**config.mk**
```make
export PLATFORM = ihp-sg13g2
export DESIGN_NAME = window_gen
export DESIGN_NICKNAME = d
export VERILOG_FILES = /design/src/rtl/window_gen.sv
export SDC_FILE = /design/constraint.sdc
export NUM_CORES = 1
export LEC_CHECK = 0
export BUFFER_PORTS_ARGS = -buffer_cell sg13g2_buf_2
export CORE_MARGIN = 20
export CORE_UTILIZATION = 55
export CTS_CLUSTER_DIAMETER = 100
export DETAILED_ROUTE_END_ITERATION = 10
export GPL_TIMING_DRIVEN = 1
export PLACE_DENSITY = 0.87
export SLEW_MARGIN = 20
export SYNTH_ARGS = -nofsm -noshare
export SYNTH_HDL_FRONTEND = slang
export SYNTH_SLANG_ARGS = --single-unit
```
**constraint.sdc**
```tcl
create_clock -name clk -period 3.23 [get_ports clk]
set_input_delay 0.646 -clock clk [delete_from_list [all_inputs] [get_ports clk]]
set_output_delay 0.646 -clock clk [all_outputs]
set_load 0.02 [all_outputs]
```
**src/rtl/window_gen.sv**
```systemverilog
// ============================================================================
// Module   : window_gen
// Purpose  : Streaming 3x3 window generator over a raster pixel stream.
// Revision : 1.0 - initial release
// ============================================================================
`default_nettype none

module window_gen #(
  parameter int IMG_W = 8,
  parameter int IMG_H = 8
) (
  input  logic        clk,
  input  logic        rst,
  input  logic        frame_start,
  input  logic        pix_valid,
  input  logic [7:0]  pix_in,
  output logic        window_valid,
  output logic [71:0] window_out,
  output logic        frame_done
);

  localparam int CW = $clog2(IMG_W);
  localparam int RW = $clog2(IMG_H);

  localparam logic [CW-1:0] c_col_last = CW'(IMG_W - 1);
  localparam logic [RW-1:0] c_row_last = RW'(IMG_H - 1);
  localparam logic [CW-1:0] c_col_two  = CW'(2);
  localparam logic [RW-1:0] c_row_two  = RW'(2);

  logic [CW-1:0] r_col;
  logic [RW-1:0] r_row;
  logic [7:0]    r_lb0 [IMG_W];
  logic [7:0]    r_lb1 [IMG_W];
  logic [71:0]   r_win;

  logic [CW-1:0] w_col;
  logic [RW-1:0] w_row;
  logic [CW-1:0] w_col_next;
  logic [RW-1:0] w_row_next;
  logic [7:0]    w_top;
  logic [7:0]    w_mid;
  logic [71:0]   w_win_next;
  logic          w_last_col;
  logic          w_last_row;
  logic          w_emit;

  // frame_start retargets the current pixel to (0,0) before anything else looks at position
  always_comb begin
    w_col      = frame_start ? '0 : r_col;
    w_row      = frame_start ? '0 : r_row;
    w_last_col = (w_col == c_col_last);
    w_last_row = (w_row == c_row_last);
    w_emit     = (w_col >= c_col_two) && (w_row >= c_row_two);
    w_top      = r_lb1[w_col];
    w_mid      = r_lb0[w_col];
    w_win_next = {r_win[63:48], w_top, r_win[39:24], w_mid, r_win[15:0], pix_in};
    w_col_next = w_last_col ? '0 : w_col + CW'(1);
    w_row_next = w_row;
    if (w_last_col) begin
      w_row_next = w_last_row ? '0 : w_row + RW'(1);
    end
  end

  always_ff @(posedge clk) begin
    if (rst) begin
      r_col        <= '0;
      r_row        <= '0;
      r_win        <= '0;
      window_valid <= 1'b0;
      window_out   <= '0;
      frame_done   <= 1'b0;
    end else begin
      window_valid <= 1'b0;
      frame_done   <= 1'b0;
      if (pix_valid) begin
        r_col      <= w_col_next;
        r_row      <= w_row_next;
        r_win      <= w_win_next;
        frame_done <= w_last_col && w_last_row;
        if (w_emit) begin
          window_valid <= 1'b1;
          window_out   <= w_win_next;
        end
      end else if (frame_start) begin
        r_col <= '0;
        r_row <= '0;
      end
    end
  end

  // Line buffers carry no reset; row/col gating keeps stale data out of emitted windows
  always_ff @(posedge clk) begin
    if (pix_valid && !rst) begin
      r_lb1[w_col] <= r_lb0[w_col];
      r_lb0[w_col] <= pix_in;
    end
  end

endmodule

`default_nettype wire

```
==> impl_metrics.toml, run 1 <==
[floorplanning]
io_pins = 86
row_count = 50
dieArea_um2 = 55300
die_width_um = 235
core_um2 = 36800
initial_core_util_pct = 56.8
tap_cells = 0
die_y_um = 235

[global_route]
grt_use_metal2_pct = 25.0
use_metal3_pct = 14.3
antenna_found_initial = 0
grtUsageTotal_pct = 9.57
grt_pass1_wl_mm = 63.1
grt_max_degree = 9
overflow = 0
grt_busiest_layer = "Metal2"
metal4_usage_pct = 0.246
grt_pass1_vias = 9067

[timing]
setup-tns-final_ns = 0
fin_crit_ns = 2.08
rsz0062_at_grt = "no"
final-hold-violation-count = 0
worst_pin_slew_ns = 0.555
fin_worst_skew_ns = 0.0105
finalSetupViolCount = 0
clock.fmax_mhz = 480
relSlewSlack_pct = 77.9
fanout_violations = 0
drv_slew = 0
fin_ws_ns = 1.15
fin_crit_sh_pct = 64.5

[finish]
syn2layout_area_growth_pct = 19.8
final_cell_mix = "dfrbpq_1 (256), tiehi (256), nand2_1 (253)"
antenna_cells = 0
n_fill_cell = 1571
nets = 1508
drive_above_1_share_pct = 9.17
final_core_util_pct = 68.1
final_area_um2 = 25100

[synth]
synth_area_leader_cell = "dfrbpq_1"
yosys_warnings = 1
syn_inst = 1092
ys_seq_elements = 256
syn_area_per_cell_um2 = 19.2
ys_top_cells_by_area = "dfrbpq_1 (60%), mux2_1 (8.9%), nand2_1 (8.8%), a21oi_1 (5.8%), o21ai_1 (3.9%)"
synth.top_cell.area_share_pct = 59.9
ys_seq_area_share_pct = 59.9
synthDistinctLibCells = 35
syn-cell-area_um2 = 20900

[cts]
cts_setup_buffers = 0
ctsHoldBuffers = 0
cts_tree = "built"
worstSkewPairLatency_ns = 0.29
clk_pin_slew_ns = 0.02
numCtsBuffers = 41
htreeDepth = 3
clockBufferDepth = 3
postCtsResizedCells = 0
cts.sinks = 256
clockRootBuffer = "buf_8"

[critical_path]
critPathTopFamily = "buffers and inverters"
cp-end-kind = "register"
critPathBufInv = 5
slowest_stage = "and4_1"
cp-start-kind = "input port"
crit_top_cell = "buf_1"
path_class = "input port to register"
cp_max_fo = 8
cpPeakStageDelay_ns = 0.26
reg2reg_from = "r_col[0]"
worst_ep_required_time_ns = 3.39
critical_path.startpoint = "frame_start"
arrival_ns = 2.24
cp_cell_sequence = "buf_2 > buf_1 > buf_1 > nor2b_2 > nor2b_1 > buf_1 > a22oi_1 > and4_1 > buf_1 > a21oi_1"

[place]
dp_hpwl_mm = 29.6
postPlaceCellArea_um2 = 23400
gp_congestion = 0.463
port_buffers = 85
dp_slack_ns = 0.921

[routing]
drt-vias-per-instance = 5.88
drt.antenna.violating_nets = 0
drt-metal2-wl_mm = 21.7
via_count = 8782
wl_metal4_mm = 1.63
first_pass_iters = 5
wl_metal3_mm = 16.7
drt_iter0_drc = 553
routed_wl_mm = 40.1
drt-wirelength-per-cell_um = 26.9
drc = 0

[worst_hold_path]
hp-start = "r_lb1[5][4]"
hp-class = "register to register"

[power_and_ir_drop]
vdd_drop_max_v = 0.00365
p_leak_nw = 909
power.density_nw_per_um2 = 300

[outcome]
status = "complete, no violations"

[run]
drv_cap = 0
-- final cells by class --
cell class	instances	area (um^2)	share of cell area, %
clock buffers	41	1660	6.64
inverters	5	29.0	0.116
multi-input cells	727	7300	29.1
repair buffers	209	1670	6.68
flip-flops and latches	256	12500	50.0
tie cells	256	1860	7.41
-- tightest hold or removal path, delay by kind of cell (launching register included) --
family,cells,cell delay (ns)
flip-flops,1,0.18
AND/OR/NAND/NOR,1,0.04
AO/OA/AOI/OAI,1,0.04
-- power by group --
part / internal [W] / total (W) / switching [W]
combinational: 0.000153 / 0.000401 / 0.000248
sequential: 0.00452 / 0.00459 / 0.0000759
clock: 0.00164 / 0.00253 / 0.000884
-- synth_stat cells (all sizes together) --
cell / n
o21ai: 89
inv: 5
nor2: 16
nand2b: 24
tiehi: 1
and3: 2
xnor2: 3
nand3: 9
nand3b: 4
xor2: 2
a21oi: 134
nand4: 5
a22oi: 31
and2: 8
a221oi: 4
or3: 1
mux2: 103
buf: 103
nand2: 254
a21o: 3
and4: 8
dfrbpq: 256
nor3: 7
mux4: 1
nor2b: 19
-- layer usage --
| metal | vias up | part of all wire, % |
|---|---|---|
| Metal1 | 4486 | - |
| Metal4 | 5 | 4.1 |
| Metal3 | 275 | 42 |
| Metal2 | 4016 | 54 |
| Metal5 | - | 0.14 |
-- flip-flops by register name (all words and copies together), names as in the netlist --
| signal | count |
|---|---|
| r_lb0 | 64 |
| r_col | 3 |
| r_lb1 | 64 |
| window_out | 72 |
| window_valid | 1 |
| r_win | 48 |
| frame_done | 1 |
| r_row | 3 |
-- final timing paths --
path,endpoint,slack (ns),cells past startpoint
hold / removal,r_lb1[5][4],0.28,2
setup / recovery,window_out[28],1.15,10
setup reg to reg,r_win[26],1.27,8
hold reg to reg,r_lb1[5][4],0.28,2
-- metrics by stage --
| step | total power (W) | instances | hold WS [ns] |
|---|---|---|---|
| detailed placement | 0.00500 | 1453 | 0.277 |
| CTS | 0.00751 | 1494 | 0.284 |
| global placement | 0.00498 | 1453 | 0.270 |
| floorplan | 0.00490 | 1347 | 0.262 |
| global route | 0.00767 | 1494 | 0.297 |
| finish | 0.00752 | 1494 | 0.282 |
-- cell families (layout without fill, tap and decap cells) --
logic type	after synthesis	in the layout	share of synthesized area, %
AOI/OAI and AO/OA	261	261	11.7
and+or+nand+nor	357	357	13.7
muxes	104	104	9.11
buffers and inverters	108	255	5.17
xor gates and xnor gates	5	5	0.347
other	1	256	0.0347
DFF	256	256	59.9
Power figures use the tool's default switching activity.
==> run 2, diff against run 1 <==
- ABC_AREA: default -> 1
- CORE_UTILIZATION: 55 -> 54
- PLACE_DENSITY: 0.87 -> 0.88
- clock period: 3.23 -> 1.8 ns (I/O delays scaled with it)
==> run 2 against run 1 <==
Critical path depth decreased by 2. Combinational power up 82%. Register-to-register slack worse by 1.0 ns. Via count rose by 16%. Total power grew 79%. Worst setup slack worse by 0.92 ns. Non-clock buffer count grew 24. Final area rose by 3.7%. Clock skew shrank 0.0023 ns. Global-route usage grew 0.73 points. Clock power grew 80%. Sequential share of layout area shrank 1.8 points. Largest power group unchanged.
==> impl_metrics.toml, run 2 <==
[timing]
fin_ws_ns = 0.227
clock.fmax_mhz = 636
relSlewSlack_pct = 82.1
fin_crit_ns = 1.57
setup-tns-final_ns = 0
fin_worst_skew_ns = 0.00813
drv_slew = 0
fanout_violations = 0
rsz0062_at_grt = "no"
finalSetupViolCount = 0
fin_crit_sh_pct = 87.4
final-hold-violation-count = 0
worst_pin_slew_ns = 0.449

[run]
drv_cap = 0

[place]
dp_slack_ns = 0.0360
dp_hpwl_mm = 34.2
gp_congestion = 0.509
postPlaceCellArea_um2 = 24300
port_buffers = 85

[critical_path]
arrival_ns = 1.74
path_class = "register to register"
cp-start-kind = "register"
worst_ep_required_time_ns = 1.96
cp_max_fo = 8
cp-end-kind = "register"

[finish]
regMostFlops = "window_out"
nets = 1790
largestRegisters = "window_out x72, r_lb0 x64, r_lb1 x64"
layout_commonest_cell = "nand2_1"
final_cell_mix = "nand2_1 (280), dfrbpq_1 (256), tiehi (256)"
final_area_um2 = 26000
antenna_cells = 0
syn2layout_area_growth_pct = 19.2
largest_reg_flops = 72
n_fill_cell = 1802
drive_above_1_share_pct = 10.5

[outcome]
status = "complete, no violations"

[floorplanning]
die_width_um = 241
row_count = 52
die_y_um = 241
initial_core_util_pct = 55.3
core_um2 = 39400
io_pins = 86
dieArea_um2 = 58000
tap_cells = 0

[cts]
clockRootBuffer = "buf_8"
clockBufferDepth = 3
cts.sinks = 256
cts_tree = "built"
worstSkewPairLatency_ns = 0.29
numCtsBuffers = 41
postCtsResizedCells = 0
clk_pin_slew_ns = 0.02
cts_setup_buffers = 0
htreeDepth = 3
ctsHoldBuffers = 0

[synth]
synth_compound_area_share_pct = 12.8
syn_area_per_cell_um2 = 16.2
synth_commonest_cells = "nand2_1 (280), dfrbpq_1 (256), a21oi_1 (164)"
muxShareOfSynthArea_pct = 0
yosysMostFrequentCell = "nand2_1"
syn_inst = 1344
synth_xor_area_share_pct = 0.0666
synth.top_cell.area_share_pct = 57.5
synthSimpleGateAreaFrac_pct = 20.8
ys_seq_area_share_pct = 57.5
synthDistinctLibCells = 25
ys_seq_elements = 256
yosys_warnings = 1
synth_comb_area_leader = "simple AND/OR/NAND/NOR gates"
ys.flop_type = "dfrbpq_1"
syn-cell-area_um2 = 21800
synth_area_leader_cell = "dfrbpq_1"
ys_top_cells_by_area = "dfrbpq_1 (58%), nand2_1 (9.3%), a21oi_1 (6.8%), o21ai_1 (6.0%), nor2_1 (4.0%)"

[global_route]
metal4_usage_pct = 0.901
grt_pass1_vias = 9953
grt_use_metal2_pct = 27.2
grt_busiest_layer = "Metal2"
use_metal3_pct = 14.6
antenna_found_initial = 0
grt_max_degree = 9
overflow = 0
grt_pass1_wl_mm = 70.4
grtUsageTotal_pct = 10.3

[power_and_ir_drop]
vdd_drop_max_v = 0.0259
p_leak_nw = 1010
power.density_nw_per_um2 = 519

[routing]
routed_wl_mm = 45.6
first_pass_iters = 5
drt-wirelength-per-cell_um = 25.7
drc = 0
drt_iter0_drc = 786
drt-vias-per-instance = 5.75
via_count = 10200
drt.antenna.violating_nets = 0

[worst_hold_path]
hp-class = "input port to register"
[run 2: cell count changes after synthesis, moves of 8 or more]
cell,change
nand3_1,+54
a21oi_1,+30
buf_2,-19
mux2_1,-103
nor3_1,+38
nand2_1,+27
buf_8,+15
nor2_2,+8
nor2_1,+105
and2_1,-8
o21ai_1,+55
and4_1,-8
inv_1,+88
a22oi_1,-31
[run 2: cell families after synthesis]
group / Yosys count
AOI/OAI and AO/OA: 308
xor gates and xnor gates: 1
DFF: 256
other: 1
buffers and inverters: 202
and+or+nand+nor: 576
[run 2: area by class of cell]
| class | count | area, um^2 | share of cell area (%) |
|---|---|---|---|
| clock buffer | 41 | 1660 | 6.40 |
| multi-input combinational | 885 | 7350 | 28.3 |
| tie | 256 | 1860 | 7.15 |
| timing repair buffer | 233 | 1940 | 7.45 |
| inverter | 105 | 644 | 2.48 |
| sequential | 256 | 12500 | 48.3 |
[run 2: where the power goes]
part           internal, W  switching [W]
clock              0.00295        0.00161
sequential         0.00807       0.000120
combinational     0.000229       0.000499
total               0.0112        0.00223
[run 2: worst paths after layout]
check / from / to / slack (ns) / cells past startpoint
min reg2reg: window_out[20] / window_out[20] / 0.29 / 2
max reg2reg: r_col[0] / r_lb1[1][0] / 0.23 / 8
min: pix_in[2] / r_lb0[7][2] / 0.25 / 3
max: r_col[0] / r_lb1[1][0] / 0.23 / 8
[run 2: layer usage]
layer / routed length, um / vias up
Metal5: 68 / -
Metal4: 3110 / 5
Metal1: - / 5166
Metal3: 18300 / 395
Metal2: 24200 / 4654
[run 2: per-stage QoR]
step                instances  util, %  hold slack, ns  power (W)
finish                   1776     65.9           0.247     0.0135
CTS                      1776     65.9           0.225     0.0135
detailed placement       1735     61.7           0.279    0.00894
global route             1776     65.9           0.219     0.0138
floorplan                1599        -           0.268    0.00872
global placement         1735     61.7           0.273    0.00890
[run 2: critical path: stages (launching register included)]
cell and delay, ns:
dfrbpq_1 0.24, buf_1 0.18, nand3_1 0.09, buf_1 0.14
nor3_1 0.07, nor2_1 0.12, nand3_1 0.41, nand2_1 0.12
nand2_1 0.07
==> run 3, diff against run 2 <==
- REMOVE_ABC_BUFFERS: default -> 1
- SETUP_SLACK_MARGIN: default -> 0.3
==> run 3 against run 2 <==
Combinational power about the same. Hold slack worse by 0.0011 ns. Final cell count rose by 0.34%. Utilization rose by 0.53 points. Largest power group unchanged.
==> impl_metrics.toml, run 3 (synthesized netlist as in run 2, its figures left out) <==
[critical_path]
worst_ep_required_time_ns = 1.98
critPathBufInv = 6
critPathTopFamily = "buffers and inverters"
cp_max_fo = 8
path_class = "input port to register"
slowest_stage = "buf_2"
cp_cell_sequence = "buf_2 > inv_4 > nor2_1 > inv_2 > nor2_1 > inv_1 > nor2_1 > buf_2 > buf_2 > nand2_1 > nand2_1"
arrival_ns = 1.61
cp-start-kind = "input port"
cp-end-kind = "register"
cpPeakStageDelay_ns = 0.19

[routing]
drt-vias-per-instance = 5.78
via_count = 10300
routed_wl_mm = 44.1
drc = 0
drt_iter0_drc = 548
wl_metal4_mm = 2.72
drt.antenna.violating_nets = 0
first_pass_iters = 4
drt-wirelength-per-cell_um = 24.7
drt-metal2-wl_mm = 23.3
wl_metal3_mm = 18.0

[timing]
fanout_violations = 0
fin_worst_skew_ns = 0.00518
setup-tns-final_ns = 0
fin_crit_ns = 1.43
clock.fmax_mhz = 699
drv_slew = 0
relSlewSlack_pct = 89.6
final-hold-violation-count = 0
finalSetupViolCount = 0
fin_crit_sh_pct = 79.5
worst_pin_slew_ns = 0.260
rsz0062_at_grt = "no"

[floorplanning]
die_width_um = 241
core_um2 = 39400
dieArea_um2 = 58000
io_pins = 86
die_y_um = 241
tap_cells = 0
row_count = 52
initial_core_util_pct = 55.3

[power_and_ir_drop]
vdd_drop_max_v = 0.0152
p_leak_nw = 994
power.total_w = 0.0135
power.density_nw_per_um2 = 514

[finish]
multi_input_area_um2 = 7350
nets = 1796
syn2layout_area_growth_pct = 20.2
n_fill_cell = 1858
seq_area_um2 = 12500
drive_above_1_share_pct = 11.7
final_cell_mix = "nand2_1 (280), tiehi (256), dfrbpq_1 (254)"
layout_commonest_cell = "nand2_1"
largest_reg_flops = 72
regMostFlops = "window_out"
antenna_cells = 0
largestRegisters = "window_out x72, r_lb0 x64, r_lb1 x64"

[worst_hold_path]
hp-class = "input port to register"

[cts]
cts.sinks = 256
clockBufferDepth = 3
htreeDepth = 3
clk_pin_slew_ns = 0.03
cts_tree = "built"
numCtsBuffers = 41
clockRootBuffer = "buf_8"
worstSkewPairLatency_ns = 0.29

[global_route]
antenna_found_initial = 0
grt_pass1_wl_mm = 68.9
grt_pass1_vias = 10200
grt_max_degree = 9
overflow = 0
grtUsageTotal_pct = 9.94

[run]
drv_cap = 0

[place]
gp_congestion = 0.494
dp_hpwl_mm = 32.8
port_buffers = 85

[outcome]
status = "complete, no violations"
-- run 3: path summary, 6_finish.rpt --
kind	cells after the start	from	slack [ns]	endpoint
max reg2reg	9	r_col[0]	0.38	r_lb0[7][2]
max	11	pix_valid	0.37	r_lb1[0][0]
min	3	pix_in[3]	0.25	r_lb0[7][3]
min reg2reg	2	window_out[40]	0.28	window_out[40]
-- run 3: per-stage QoR --
stage	area, um^2	hold slack [ns]	worst slack (ns)	cells	util, %
after floorplan	22400	0.268	-1.11	1502	-
final	26200	0.246	0.369	1782	66.4
after CTS	26100	0.224	0.304	1780	66.3
after global placement	24400	0.274	0.0547	1734	61.9
after global routing	26200	0.214	0.297	1782	66.4
after detailed placement	24400	0.278	-0.00711	1734	61.9
-- run 3: layout make-up --
class	count	area share (%)
inverter	105	2.46
multi-input combinational	885	28.1
timing repair buffer	239	8.16
tie	256	7.09
sequential	256	47.9
clock buffer	41	6.35
-- run 3: power by group --
group,switching (W),internal [W],total [W]
Sequential,0.000111,0.00807,0.00818
Clock,0.00161,0.00295,0.00456
Combinational,0.000478,0.000249,0.000727
-- run 3: worst reg2reg max path, stage by stage, from the launching register on --
cell and delay, ns:
dfrbpq_2 0.23, nand2_2 0.12, buf_8 0.11, nor2_2 0.10, nand2_2 0.08, nor2_1 0.17
buf_4 0.18, buf_1 0.15, nand2_1 0.08, o21ai_1 0.06
-- run 3: metal layers --
metal   global-route usage (%)  share of wire, %
Metal3                    14.6                41
Metal5                       0              0.20
Metal2                    26.1                53
Metal4                   0.405               6.2
-- run 3: timing repair --
action	4_1_cts	5_1_grt
gates resized for setup	2	12
endpoints found under the setup margin	49	47
hold buffers	0	0
pin swaps	2	3
setup buffers	5	2
